--- src/rtl/fos_pkg.sv ---
// Shared types and elaboration-time helpers for the time-multiplexed first-order IIR section.
package fos_pkg;

    typedef enum logic {
        IDLE = 1'b0,
        MUL  = 1'b1
    } state_t;

    // Radix-4 Booth digits needed to cover a CW-bit signed multiplier plus its sign guard bit.
    function automatic int booth_digits(input int cw);
        return (cw + 2) / 2;
    endfunction

    function automatic int ch_width(input int nch);
        return (nch > 1) ? $clog2(nch) : 1;
    endfunction

endpackage

--- src/rtl/fos_tdm_iir_booth_r4_seq.sv ---
// Iterative radix-4 Booth multiplier: one digit per cycle, full-width signed product.
module booth_r4_seq
    import fos_pkg::*;
#(
    parameter int W  = 32,
    parameter int CW = 11,
    localparam int PW = W + CW
) (
    input  logic          clk,
    input  logic          reset,
    input  logic          start,
    input  logic [W-1:0]  multiplicand,
    input  logic [CW-1:0] multiplier,
    output logic [PW-1:0] product,
    output logic          done
);

    localparam int M    = booth_digits(CW);
    localparam int MB   = 2 * M;
    localparam int CNTW = (M > 1) ? $clog2(M) : 1;

    logic [PW-1:0]   r_acc;
    logic [PW-1:0]   r_mcand;
    logic [MB:0]     r_mplier;
    logic [CNTW-1:0] r_cnt;
    logic            r_busy;
    logic [PW-1:0]   w_pp;

    // NOTE: every variable assigned in always_comb gets a default first, so no path can infer a latch.
    always_comb begin
        w_pp = '0;
        case (r_mplier[2:0])
            3'b001, 3'b010: w_pp = r_mcand;
            3'b011:         w_pp = r_mcand << 1;
            3'b100:         w_pp = -(r_mcand << 1);
            3'b101, 3'b110: w_pp = -r_mcand;
            default:        w_pp = '0;
        endcase
    end

    // The last digit's sum is presented combinationally so the caller can commit it on the same edge.
    assign product = r_acc + w_pp;
    assign done    = r_busy && (r_cnt == CNTW'(M - 1));

    // NOTE: sequential state uses non-blocking assignments so every register samples pre-edge values.
    always_ff @(posedge clk) begin
        if (reset) begin
            r_busy <= 1'b0;
            r_cnt  <= '0;
        end else if (start) begin
            r_busy <= 1'b1;
            r_cnt  <= '0;
        end else if (r_busy) begin
            r_cnt <= r_cnt + CNTW'(1);
            if (done) r_busy <= 1'b0;
        end
    end

    // NOTE: operand/accumulator registers need no reset; start always reloads them before use.
    always_ff @(posedge clk) begin
        if (start) begin
            r_acc    <= '0;
            r_mcand  <= {{CW{multiplicand[W-1]}}, multiplicand};
            r_mplier <= {{(MB - CW){multiplier[CW-1]}}, multiplier, 1'b0};
        end else if (r_busy) begin
            r_acc    <= product;
            r_mcand  <= r_mcand << 2;
            r_mplier <= r_mplier >> 2;
        end
    end

endmodule

--- src/rtl/fos_tdm_iir.sv ---
// Transposed-form first-order IIR section shared by NCH channels through one sequential Booth multiplier.
module fos_tdm_iir
    import fos_pkg::*;
#(
    parameter int W    = 32,
    parameter int CW   = 11,
    parameter int NCH  = 4,
    parameter int FRAC = 0,
    localparam int CHW = ch_width(NCH)
) (
    input  logic           clk,
    input  logic           reset,
    input  logic           in_valid,
    output logic           in_ready,
    input  logic [CHW-1:0] in_ch,
    input  logic [W-1:0]   x_in,
    input  logic           coef_we,
    input  logic [CHW-1:0] coef_ch,
    input  logic [CW-1:0]  coef_data,
    output logic           out_valid,
    input  logic           out_ready,
    output logic [CHW-1:0] out_ch,
    output logic [W-1:0]   y_out
);

    localparam int  PW         = W + CW;
    localparam bit  FULL_RANGE = (NCH == (1 << CHW));

    state_t         r_state;
    state_t         w_state_next;

    logic [W-1:0]   r_s [NCH];
    logic [CW-1:0]  r_a [NCH];
    logic [W-1:0]   r_x;
    logic [CHW-1:0] r_ch;
    logic           r_out_valid;
    logic [W-1:0]   r_y_out;
    logic [CHW-1:0] r_out_ch;

    logic           w_in_ch_ok;
    logic           w_coef_ch_ok;
    logic           w_accept;
    logic           w_done;
    logic           w_booth_done;
    logic [W-1:0]   w_y;
    logic [PW-1:0]  w_prod;
    logic [W-1:0]   w_s_next;

    assign w_in_ch_ok   = FULL_RANGE || (int'(in_ch) < NCH);
    assign w_coef_ch_ok = FULL_RANGE || (int'(coef_ch) < NCH);
    assign w_accept     = in_valid && in_ready && w_in_ch_ok;
    assign w_done       = w_booth_done && (r_state == MUL);

    assign w_y      = x_in + r_s[in_ch];
    assign w_s_next = W'($signed(w_prod) >>> FRAC) - r_x;

    booth_r4_seq #(
        .W  (W),
        .CW (CW)
    ) u_booth (
        .clk          (clk),
        .reset        (reset),
        .start        (w_accept),
        .multiplicand (w_y),
        .multiplier   (r_a[in_ch]),
        .product      (w_prod),
        .done         (w_booth_done)
    );

    always_ff @(posedge clk) begin
        if (reset) r_state <= IDLE;
        else       r_state <= w_state_next;
    end

    always_comb begin
        w_state_next = r_state;
        case (r_state)
            IDLE:    if (w_accept) w_state_next = MUL;
            MUL:     if (w_done)   w_state_next = IDLE;
            default: w_state_next = IDLE;
        endcase
    end

    always_comb begin
        in_ready = (r_state == IDLE) && !r_out_valid;
    end

    // NOTE: the per-channel state and coefficient arrays are reset explicitly, so a reset really restarts every channel.
    always_ff @(posedge clk) begin
        if (reset) begin
            for (int c = 0; c < NCH; c++) begin
                r_s[c] <= '0;
                r_a[c] <= '0;
            end
            r_x         <= '0;
            r_ch        <= '0;
            r_out_valid <= 1'b0;
            r_y_out     <= '0;
            r_out_ch    <= '0;
        end else begin
            // The multiplier already holds the pre-write coefficient, so a write here never affects an in-flight sample.
            if (coef_we && w_coef_ch_ok) r_a[coef_ch] <= coef_data;
            if (w_done) r_s[r_ch] <= w_s_next;
            if (w_accept) begin
                r_x         <= x_in;
                r_ch        <= in_ch;
                r_out_valid <= 1'b1;
                r_y_out     <= w_y;
                r_out_ch    <= in_ch;
            end else if (r_out_valid && out_ready) begin
                r_out_valid <= 1'b0;
            end
        end
    end

    assign out_valid = r_out_valid;
    assign y_out     = r_y_out;
    assign out_ch    = r_out_ch;

endmodule

--- config.mk ---
export PLATFORM = ihp-sg13g2
export DESIGN_NAME = fos_tdm_iir
export DESIGN_NICKNAME = d
export VERILOG_FILES = /design/src/rtl/fos_pkg.sv /design/src/rtl/fos_tdm_iir_booth_r4_seq.sv /design/src/rtl/fos_tdm_iir.sv
export SDC_FILE = /design/constraint.sdc
export NUM_CORES = 1
export LEC_CHECK = 0
export BUFFER_PORTS_ARGS = -buffer_cell sg13g2_buf_4
export CAP_MARGIN = 10
export CORE_MARGIN = 24
export CORE_UTILIZATION = 40
export CTS_BUF_LIST = sg13g2_buf_16
export CTS_CLUSTER_DIAMETER = 200
export DETAILED_ROUTE_END_ITERATION = 8
export GPL_TIMING_DRIVEN = 0
export HOLD_SLACK_MARGIN = 0.02
export PLACE_DENSITY = 0.55
export SLEW_MARGIN = 20
export SYNTH_ARGS = -nofsm -noshare
export SYNTH_HDL_FRONTEND = slang
export SYNTH_HIERARCHICAL = 1
export SYNTH_SLANG_ARGS = --single-unit
--- constraint.sdc ---
create_clock -name clk -period 7.15 [get_ports clk]
set_input_delay 0.715 -clock clk [delete_from_list [all_inputs] [get_ports clk]]
set_output_delay 0.715 -clock clk [all_outputs]
set_load 0.02 [all_outputs]
# Yosys cells after proc, flatten, opt, wreduce, memory -nomap -nowiden
# Memory sizes are Yosys's and may differ from the RTL's.
# Cells that the tools add are included.
dict set report totals {
  mem_bits_rw 172
  memories 2
  in_bits 52
  out_inout_bits 36
  regBits 171
  word_cells 67
}
dict set report op_classes {
  muxes 27
  bitwise 1
  reduce_logical 13
  eq_ne 7
  n_addsub 6
}
# name depth word_bits rd rd_ports_with_merged_regs write_ports line
set mem_list {}
lappend mem_list {r_s 4 32 1 0 4 fos_tdm_iir.sv:32} ;# logic [W-1:0] r_s [NCH];
lappend mem_list {r_a 4 11 1 0 4 fos_tdm_iir.sv:33} ;# logic [CW-1:0] r_a [NCH];
# cell count
set op_table {}
lappend op_table {{one-hot mux 43 bit (4 select lines)} 1}
lappend op_table {{2-to-1 mux 43 bit} 2}
lappend op_table {{negator 43 bit} 2}
lappend op_table {{adder 43 bit} 1}
lappend op_table {{adder 32 bit} 1}
lappend op_table {{2-to-1 mux 32 bit} 1}
lappend op_table {{OR reduction 32 bit} 1}
lappend op_table {{subtractor 32 bit} 1}
lappend op_table {{2-to-1 mux 13 bit} 2}
lappend op_table {{2-to-1 mux 1 bit} 17}
lappend op_table {{equality test 3 bit, second input constant} 4}
lappend op_table {{2-to-1 mux 11 bit} 1}
lappend op_table {{OR reduction 11 bit} 1}
lappend op_table {{equality test 3 x 2 -> 1 bit, second input constant} 2}
lappend op_table {{OR reduction 2 bit} 3}
lappend op_table {{logical AND 1 bit} 5}
lappend op_table {{2-to-1 mux 2 bit} 2}
lappend op_table {{nonzero test 2 bit} 2}
lappend op_table {{adder 3 x 1 -> 3 bit, second input constant} 1}
lappend op_table {{equality test 3 x 1 -> 1 bit, second input constant} 1}
lappend op_table {{one-hot mux 1 bit (2 select lines)} 1}
lappend op_table {{zero test 1 bit} 1}
lappend op_table {{NOT 1 bit} 1}

# Depth between registers and ports, before layout
# Gate-level depths: netlist of the first run.
dict set report logic_depth {
  ltp_word 8
  ltp_mapped 41
  depth_no_buf 34
}

# By module
# The synthesis of the first run kept the hierarchy.
# mod n_inst cells_each area_per_inst_um2 seq_area_each_um2
set modules_own_cells {}
lappend modules_own_cells {fos_tdm_iir 1 1580 25401.3 11757.3}
lappend modules_own_cells {booth_r4_seq 1 1676 20308.7 4996.9}

# Worst setup path after synthesis of the first run
# No wires, ideal clock.
dict set report synth_timing {
  path_kind {reg-to-reg}
  startpoint {reg u_booth.r_mplier[1]}
  endpoint {mem r_s[0][30]}
  stages_incl_launch_ff 41
  arrival_ns 4.549
  setup_time_ns 0.128
  synth_period_minus_slack_ns 4.677
  t_required_ns 7.022
  path_buffers 6
  path_slack_ns 2.473
  cell_sequence {dfrbpq_1 buf_8 nor2b_1 buf_4 and2_1 a221oi_1 a221oi_1 buf_4 a21oi_2 a221oi_1 a221oi_1 a221oi_1 buf_1 nor2b_1 nor3_1 nor2_1 a21o_1 o21ai_1 (+5 left out) nor2b_1 nor2_1 o21ai_1 nor2b_1 nand4_1 buf_4 nand4_1 and4_1 and4_1 nor4_1 nor3_2 a221oi_1 or4_1 buf_2 a221oi_1 nand2b_1 mux2_1 o21ai_1}
}
# item line
set synth_lines {}
lappend synth_lines {{from (decl)} fos_tdm_iir_booth_r4_seq.sv:24} ;# logic [MB:0] r_mplier;
lappend synth_lines {{from (signal assigned)} fos_tdm_iir_booth_r4_seq.sv:64} ;# r_mplier <= {{(MB - CW){multiplier[CW-1]}}, multiplier, 1'b0};
lappend synth_lines {{from (signal assigned)} fos_tdm_iir_booth_r4_seq.sv:68} ;# r_mplier <= r_mplier >> 2;
lappend synth_lines {{to (decl)} fos_tdm_iir.sv:32}

==> metrics.txt, run 1 <==
status=completed; Clock H-tree levels=3; Final setup violation count=0; DRT Metal2 WL=61,000 um; Slew headroom=between 70 and 80%; antenna violations before repair=0; Worst path max stage delay=between 0.3 and 0.4 ns; WP depth=46; Synth Instances=between 2,000 and 3,000; crit start category=flop; Slew @ Worst Pin=slightly above 0.6 ns; synthesis-to-layout area growth=16.6%; Power Internal=between 4 and 5 mW; Synth Cell Area=~41,000 um2; critical path startpoint=u_booth/r_mplier[1]; Rows=84; slowest CP cell=a221oi_1; post-cts hold buffer count=0; DR WL Metal4=10,100 um; Hold WC Path Type=flop to flop; Synth Warn #=4; Tmin final=roughly 6.8 ns; detailed placement HPWL=about 100,000 um; ANT cells=0; global-route wire length before repair=roughly 180,000 um; Achievable Freq=between 0.1 and 0.15 GHz; leakage=3570 nW; Clock Power Share=between 20% and 30%; fin crit share=approximately 94%; Max clock buf depth=3; # IOs=88; Comb pwr share=31.0%; number of max-cap violations=0; Vias/cell=roughly 6.5; syn avg cell area=14.3 um2; CP Buf/Inv Count=15; max-fanout violation count=0; Clk pin slew, worst setup/hold paths=0.03 ns; PD cells=about 130 nW/um2; worst-case clock skew=roughly 0.0087 ns; Routed WL=roughly 130,000 um; fin. max-slew vios=0; TAP cells=0; layout cell share with drive strength beyond 1=under 10%; switching power=approximately 1.8 mW; Worst VDD drop=4.69 mV; Worst R2R Path Depth=46; sw frac=approximately 30%; total number of vias=23,000; hold wc startpoint=r_a[3][1]; fin util=a little under half; final worst setup slack=0.397 ns; Skew-Pair Late Insertion Delay=~0.28 ns; Reg power frac=around 43%; die area=approximately 140,000 um2; CTS tree=built; setup TNS=0 ns; Critical Path AT=just under 7 ns; pre-CTS worst setup slack=~0.35 ns; vias in the first global route=approximately 22,000; Starting DRT DRC Count=roughly 1,700; Max Used Layer=Metal5; Core Box Area=approximately 100,000 um2; clock buffer count from CTS=between 40 and 50; number of iterations in the first detailed-routing pass=5; fin nets=approximately 3,600; Critical Path RT=approximately 7.3 ns; post-route ant nets=0; I/O Buffers=between 70 and 80; launching point of the worst reg2reg path=u_booth/r_mplier[1]; Crit path max-delay family=buffers and inverters; Remaining DRCs=0; gr usage total=a little under an eighth; Metal3 wire length=about 54,000 um; DR WL/cell=35.7 um; Root Driver=buf_16; largest net degree at the start of global routing=9; total gr overflow=0; RD Place Congestion=a little over 0.5; Worst Hold Depth=2; Die Ht=370 um; RSZ-0062 raised after global routing=no; Die X=between 300 and 400 um; initial core utilization=around two fifths; Crit Path Category=flop to flop; TritonCTS sink count=320; Final Hold Viols=0; Worst setup EP type=flop; critical path peak fanout=8
worst paths after layout:
| check | endpoint | slack [ns] |
|---|---|---|
| hold reg to reg | r_a[3][1] | 0.28 |
| hold / removal | r_a[3][1] | 0.28 |
| setup / recovery | r_s[1][30] | 0.40 |
| setup reg to reg | r_s[1][30] | 0.40 |
power by group through the flow:
stage	clock network, mW	registers (mW)	logic, mW
global placement	0	2.65	1.78
finish	1.57	2.63	1.89
CTS	1.58	2.63	1.88
floorplan	0	2.64	1.22
global route	1.65	2.64	2.07
detailed placement	0	2.65	1.86
tightest hold or removal path, stage by stage (launching register included):
cell and delay [ns]:
dfrbpq_1 0.17, nand2_1 0.04, o21ai_1 0.04
area by class of cell:
type                       instances  area [um2]
timing repair buffer             243        2330
clock buffer                      49        2220
buffer                           309        2850
sequential                       320       15700
tie                              320        2320
fill                            6211       53700
inverter                          87         477
multi-input combinational       2184       22300
timing repair:
item	4_1_cts	5_1_grt
setup buffers	0	3
endpoints found under the hold margin	0	0
resized for setup	0	1
setup endpoints to repair	0	20
state kept, by name, indices dropped and copies added, names as in the netlist:
| register | cells |
|---|---|
| y_out | 32 |
| r_a | 44 |
| r_ch | 2 |
| u_booth/r_acc | 32 |
| out_valid | 1 |
| u_booth/r_mplier | 12 |
| u_booth/r_cnt | 3 |
| r_state | 1 |
| u_booth/r_mcand | 32 |
| r_x | 32 |
| r_s | 128 |
| u_booth/r_busy | 1 |
stage by stage:
stage	hold WS, ns	power [mW]	cells	cell area (um2)
after detailed placement	0.277	4.51	3460	46000
after floorplan	0.262	3.87	3220	43700
after global routing	0.293	6.35	3512	48200
final	0.284	6.09	3512	48200
after CTS	0.285	6.09	3509	48200
after global placement	0.271	4.42	3297	44800
layer usage:
metal	global-route usage, %	vias up
Metal5	0.0945	-
Metal4	1.54	36
Metal1	-	11100
Metal2	28.3	10800
Metal3	18.0	1112
placed cells by master, fill, tap and decap left out, types with 2 or more instances in the layout:
cell	count
nand2_1	422
buf_1	377
dfrbpq_1	320
tiehi	320
o21ai_1	290
nor2_1	254
a21oi_1	216
xnor2_1	142
nand3_1	138
buf_4	110
nor2b_1	92
inv_1	85
nor3_1	83
and2_1	59
nand2b_1	54
buf_16	50
buf_2	49
mux2_1	45
a221oi_1	44
mux4_1	43
a22oi_1	42
xor2_1	39
a21o_1	35
nand4_1	31
or2_1	25
nor4_1	19
or3_1	18
buf_8	15
nand3b_1	14
or4_1	13
and4_1	12
and3_1	10
nor3_2	10
nor4_2	9
a21oi_2	9
nand2_2	5
nor2_2	3
and3_2	3
a21o_2	3
inv_2	2
Power figures use the tool's default switching activity.
==> inputs of run 2 (changes only) <==
--- a/config.mk
+++ b/config.mk
@@ -8,13 +8,14 @@
 export BUFFER_PORTS_ARGS = -buffer_cell sg13g2_buf_4
 export CAP_MARGIN = 10
 export CORE_MARGIN = 24
-export CORE_UTILIZATION = 40
+export CORE_UTILIZATION = 60
 export CTS_BUF_LIST = sg13g2_buf_16
 export CTS_CLUSTER_DIAMETER = 200
 export DETAILED_ROUTE_END_ITERATION = 8
 export GPL_TIMING_DRIVEN = 0
 export HOLD_SLACK_MARGIN = 0.02
-export PLACE_DENSITY = 0.55
+export PLACE_DENSITY = 0.78
+export RECOVER_POWER = 100
 export SLEW_MARGIN = 20
 export SYNTH_ARGS = -nofsm -noshare
 export SYNTH_HDL_FRONTEND = slang
==> metrics.txt, run 2 (same netlist as run 1, synthesis figures left out) <==
largest net degree at the start of global routing=9 (unchanged); fill count=3,235 (was 6,211); leakage=1490 nW (was 3570 nW); Slew headroom=76.4% (was 75.3%); Vias/cell=6.71 (was 6.55); Clock Power Share=25.7% (was 25.8%); Core Box Area=67,400 um2 (was 102,000 um2); most frequent cells in the layout=buf_1 (427), nand2_1 (422), dfrbpq_1 (320), tiehi (320), o21ai_1 (290) (was nand2_1 (422), buf_1 (377), dfrbpq_1 (320), tiehi (320), o21ai_1 (290)); multi-input logic area=22,300 um2 (about the same); Crit Path Category=flop to flop (unchanged); # IOs=88 (unchanged); DR WL/cell=32.7 um (was 35.7 um); cts repair resizes=0 (unchanged); RSZ-0062 raised after global routing=no (unchanged); fin nets=3,565 (was 3,566); Critical Path AT=6.92 ns (was 6.89 ns); detailed placement HPWL=94,800 um (was 105,000 um); Remaining DRCs=0 (unchanged); Final Hold Viols=0 (unchanged); synthesis-to-layout area growth=15.5% (was 16.6%); Critical Path RT=7.29 ns (about the same); global-route wire length before repair=167,000 um (was 178,000 um); antenna violations before repair=0 (unchanged); Skew-Pair Late Insertion Delay=0.28 ns (about the same); Reg power frac=43.7% (was 43.2%); worst-case clock skew=0.0106 ns (was 0.00870 ns); biggest regs=r_s x128, r_a x44 (unchanged); Achievable Freq=0.147 GHz (was 0.148 GHz); max reg flops=128 (unchanged); layout cell share with drive strength beyond 1=5.90% (was 7.69%); Comb pwr share=30.6% (was 31.0%); Final setup violation count=0 (unchanged); TAP cells=0 (unchanged); clock buffer count from CTS=49 (unchanged); slowest CP cell=a221oi_1 (unchanged); Worst path max stage delay=0.31 ns (about the same); TritonCTS sink count=320 (unchanged); PD cells=126 nW/um2 (about the same); Slew @ Worst Pin=0.592 ns (was 0.619 ns); Tmin final=6.79 ns (was 6.75 ns); Hold WC Path Type=flop to flop (unchanged); total number of vias=23,600 (was 23,000); switching power=1.77 mW (was 1.83 mW); ANT cells=0 (unchanged); Max clock buf depth=3 (unchanged); Crit path max-delay family=buffers and inverters (unchanged); die area=96,400 um2 (was 137,000 um2); critical path startpoint=u_booth/r_mplier[1] (unchanged); Rows=68 (was 84); Starting DRT DRC Count=2,454 (was 1,702); Die Ht=311 um (was 370 um); max-fanout violation count=0 (unchanged); initial core utilization=61.4% (was 40.6%); launching point of the worst reg2reg path=u_booth/r_mplier[1] (unchanged); Routed WL=115,000 um (was 126,000 um); RD Place Congestion=0.557 (was 0.503); number of iterations in the first detailed-routing pass=5 (unchanged); Power Internal=4.24 mW (was 4.26 mW); vias in the first global route=21,900 (was 21,700); Die X=311 um (was 370 um); Storage cell area=15,700 um2 (unchanged); critical path peak fanout=8 (unchanged); status=completed (unchanged); hold wc startpoint=r_s[3][15] (was r_a[3][1]); final worst setup slack=0.363 ns (was 0.397 ns); Largest Register=r_s (unchanged); Worst setup EP type=flop (unchanged); CP Buf/Inv Count=14 (was 15); Clock H-tree levels=3 (unchanged); Root Driver=buf_16 (unchanged); Worst VDD drop=4.26 mV (was 4.69 mV); gr usage total=15.1% (was 11.7%); post-route ant nets=0 (unchanged); commonest non-fill, non-tap cell in the layout=buf_1 (was nand2_1); total gr overflow=0 (unchanged); sw frac=29.5% (was 30.0%); pre-CTS worst setup slack=0.560 ns (was 0.348 ns); Clk pin slew, worst setup/hold paths=0.02 ns (was 0.03 ns); total power=6.02 mW (was 6.09 mW); fin. max-slew vios=0 (unchanged); fin crit share=94.9% (was 94.4%); crit start category=flop (unchanged); number of max-cap violations=0 (unchanged); CTS tree=built (unchanged); I/O Buffers=77 (unchanged); setup TNS=0 ns (unchanged)
-- run 2: cell count changes in the layout (fill, tap and decap cells not counted), sizes merged --
cell,before,now
dlygate4sd2,0,1
buf,601,599
-- run 2: per-layer routing --
layer / global-route usage [%] / up-vias / wire length [um] / share of wire (%)
Metal1: - / 11100 / - / -
Metal2: 36.9 / 10800 / 52500 / 46
Metal3: 21.9 / 1580 / 46600 / 41
Metal4: 3.24 / 82 / 14600 / 13
Metal5: 0.235 / - / 964 / 0.84
-- run 2: worst register-to-register path: cells and delay by family, from the launching register on --
family | cells | stage delay, ns
AND/OR/NAND/NOR | 15 | 2.04
XOR/XNOR | 1 | 0.18
flip-flops | 1 | 0.18
multiplexers | 1 | 0.21
buffers and inverters | 14 | 2.23
AO/OA/AOI/OAI | 14 | 1.82
-- run 2: path summary, 6_finish.rpt --
| kind | to | slack (ns) | cells after the start |
|---|---|---|---|
| max | r_s[1][30] | 0.36 | 45 |
| min reg2reg | r_s[3][15] | 0.29 | 2 |
| max reg2reg | r_s[1][30] | 0.36 | 45 |
| min | r_s[3][15] | 0.29 | 2 |
-- run 2: repair_timing --
item                                    CTS  global route
setup buffers                             0             2
endpoints found under the setup margin    0            11
hold buffers                              0             0
-- run 2: power groups by stage --
stage	Combinational (mW)	Sequential [mW]	Clock, mW
global route	1.99	2.64	1.61
detailed placement	1.79	2.65	0
floorplan	1.22	2.64	0
finish	1.84	2.63	1.55
global placement	1.69	2.64	0
CTS	1.81	2.63	1.54
-- run 2: layout make-up --
type                    instances  area share [%]
flip-flops and latches        320            32.8
repair buffers                242            4.28
inverters                      87           0.999
clock buffers                  49            4.65
tie cells                     320            4.86
plain buffers                 309            5.79
multi-input cells            2184            46.6
-- run 2: stage by stage --
step / hold slack (ns) / utilization (%) / cells / instance area [um2]
floorplan: 0.262 / - / 3220 / 43700
global placement: 0.272 / 66.5 / 3297 / 44800
detailed placement: 0.279 / 68.2 / 3460 / 46000
CTS: 0.286 / 71.5 / 3509 / 48200
global route: 0.304 / 70.9 / 3511 / 47800
finish: 0.285 / 70.9 / 3511 / 47800
==> inputs of run 3 (changes only) <==
--- a/config.mk
+++ b/config.mk
@@ -12,6 +12,7 @@
 export CTS_BUF_LIST = sg13g2_buf_16
 export CTS_CLUSTER_DIAMETER = 200
 export DETAILED_ROUTE_END_ITERATION = 8
+export GPL_ROUTABILITY_DRIVEN = 1
 export GPL_TIMING_DRIVEN = 0
 export HOLD_SLACK_MARGIN = 0.02
 export PLACE_DENSITY = 0.78
==> constraint.sdc (replaced) <==
create_clock -name clk -period 7.15 [get_ports clk]
set_input_delay 0.715 -clock clk [delete_from_list [all_inputs] [get_ports clk]]
set_output_delay 0.715 -clock clk [all_outputs]
set_load 0.01 [all_outputs]
==> metrics.txt, run 3 (same netlist as run 1, synthesis figures left out) <==
Vias/cell=6.74 (was 6.71); Core Box Area=67,400 um2 (unchanged); global-route wire length before repair=167,000 um (unchanged); synthesis-to-layout area growth=15.8% (was 15.5%); Max clock buf depth=3 (unchanged); DR WL Metal4=14,800 um (was 14,600 um); Slew headroom=76.5% (was 76.4%); Comb pwr share=30.6% (about the same); Crit Path Category=flop to flop (unchanged); DR WL/cell=32.7 um (about the same); crit start category=flop (unchanged); Final Hold Viols=0 (unchanged); RSZ-0062 raised after global routing=no (unchanged); Achievable Freq=0.147 GHz (about the same); total number of vias=23,700 (was 23,600); layout cell share with drive strength beyond 1=5.90% (unchanged); Worst setup EP type=flop (unchanged); leakage=1480 nW (was 1490 nW); cts repair resizes=0 (unchanged); # IOs=88 (unchanged); Power Internal=4.24 mW (about the same); gr usage total=15.1% (unchanged); Worst VDD drop=4.30 mV (was 4.26 mV); sw frac=29.4% (was 29.5%); vias in the first global route=21,900 (unchanged); RD Place Congestion=0.557 (unchanged); largest net degree at the start of global routing=9 (unchanged); Slew @ Worst Pin=0.589 ns (was 0.592 ns); switching power=1.77 mW (about the same); worst-case clock skew=0.0118 ns (was 0.0106 ns); I/O Buffers=77 (unchanged); pre-CTS worst setup slack=0.560 ns (unchanged); setup TNS=0 ns (unchanged); total gr overflow=0 (unchanged); Worst path max stage delay=0.31 ns (about the same); die area=96,400 um2 (unchanged); PD cells=126 nW/um2 (about the same); CP Buf/Inv Count=14 (unchanged); Root Driver=buf_16 (unchanged); number of max-cap violations=0 (unchanged); CTS tree=built (unchanged); Crit path max-delay family=buffers and inverters (unchanged); fin crit share=95.5% (was 94.9%); Tmin final=6.83 ns (was 6.79 ns); Final setup violation count=0 (unchanged); TAP cells=0 (unchanged); number of iterations in the first detailed-routing pass=5 (unchanged); Die X=311 um (unchanged); detailed placement HPWL=94,800 um (unchanged); Skew-Pair Late Insertion Delay=0.28 ns (about the same); critical path peak fanout=8 (unchanged); Critical Path RT=7.29 ns (about the same); Hold WC Path Type=flop to flop (unchanged); Reg power frac=43.7% (about the same); Starting DRT DRC Count=2,448 (was 2,454); fill count=3,224 (was 3,235); Clock Power Share=25.7% (about the same); Clock H-tree levels=3 (unchanged); fin nets=3,565 (unchanged); max reg flops=128 (unchanged); fin. max-slew vios=0 (unchanged); max-fanout violation count=0 (unchanged); DRT Metal2 WL=52,400 um (was 52,500 um); clock buffer count from CTS=49 (unchanged); biggest regs=r_s x128, r_a x44 (unchanged); Critical Path AT=6.96 ns (was 6.92 ns); Largest Register=r_s (unchanged); Die Ht=311 um (unchanged); multi-input logic area=22,300 um2 (unchanged); slowest CP cell=a221oi_1 (unchanged); Rows=68 (unchanged); Clk pin slew, worst setup/hold paths=0.02 ns (about the same); most frequent cells in the layout=nand2_1 (422), buf_1 (414), dfrbpq_1 (320), tiehi (320), o21ai_1 (290) (was buf_1 (427), nand2_1 (422), dfrbpq_1 (320), tiehi (320), o21ai_1 (290)); commonest non-fill, non-tap cell in the layout=nand2_1 (was buf_1); Remaining DRCs=0 (unchanged); post-cts hold buffer count=0 (unchanged); area post-placement=46,000 um2 (unchanged); Metal3 wire length=46,800 um (was 46,600 um); Routed WL=115,000 um (about the same); antenna violations before repair=0 (unchanged); final worst setup slack=0.324 ns (was 0.363 ns); final instance area=47,900 um2 (was 47,800 um2); TritonCTS sink count=320 (unchanged); ANT cells=0 (unchanged); initial core utilization=61.4% (unchanged); Storage cell area=15,700 um2 (unchanged); post-route ant nets=0 (unchanged); status=completed (unchanged)
run 3: power groups by stage:
stage,Combinational (mW),Sequential (mW),Clock [mW]
6_report,1.84,2.63,1.55
5_1_grt,1.99,2.64,1.61
4_1_cts,1.80,2.63,1.54
3_5_place_dp,1.79,2.65,0
3_3_place_gp,1.69,2.64,0
2_1_floorplan,1.22,2.64,0
run 3: worst paths after layout:
kind | startpoint | end | slack (ns) | cells past startpoint
setup reg to reg | u_booth/r_mplier[1] | r_s[1][30] | 0.32 | 45
setup / recovery | u_booth/r_mplier[1] | r_s[1][30] | 0.32 | 45
hold / removal | r_s[3][2] | r_s[3][2] | 0.29 | 2
hold reg to reg | r_s[3][2] | r_s[3][2] | 0.29 | 2
run 3: tightest hold or removal path: stages (launching register included):
cell and delay [ns]:
dfrbpq_1 0.17, nand2_1 0.04, o21ai_1 0.04
run 3: layer usage:
metal | GRT usage [%] | part of all wire [%] | vias up
Metal1 | - | - | 11100
Metal2 | 36.9 | 46 | 10900
Metal3 | 21.9 | 41 | 1585
Metal4 | 3.24 | 13 | 87
Metal5 | 0.235 | 0.81 | -
run 3: what timing repair did:
action,in CTS,in global routing
setup buffers,0,2
endpoints found under the hold margin,0,0
endpoints found under the setup margin,0,11
run 3: through the flow:
step / instances / utilization [%] / hold WS [ns] / total power [mW]
after global routing: 3511 / 71.1 / 0.304 / 6.23
after global placement: 3297 / 66.5 / 0.272 / 4.33
after floorplan: 3220 / - / 0.262 / 3.86
after detailed placement: 3460 / 68.2 / 0.279 / 4.44
final: 3511 / 71.1 / 0.285 / 6.02
after CTS: 3509 / 71.5 / 0.286 / 5.98
run 3: layout make-up:
| class | count | share of cell area (%) |
|---|---|---|
| multi-input cells | 2184 | 46.5 |
| plain buffers | 309 | 5.78 |
| repair buffers | 242 | 4.47 |
| flip-flops and latches | 320 | 32.7 |
| inverters | 87 | 0.997 |
| clock buffers | 49 | 4.64 |
| tie cells | 320 | 4.85 |
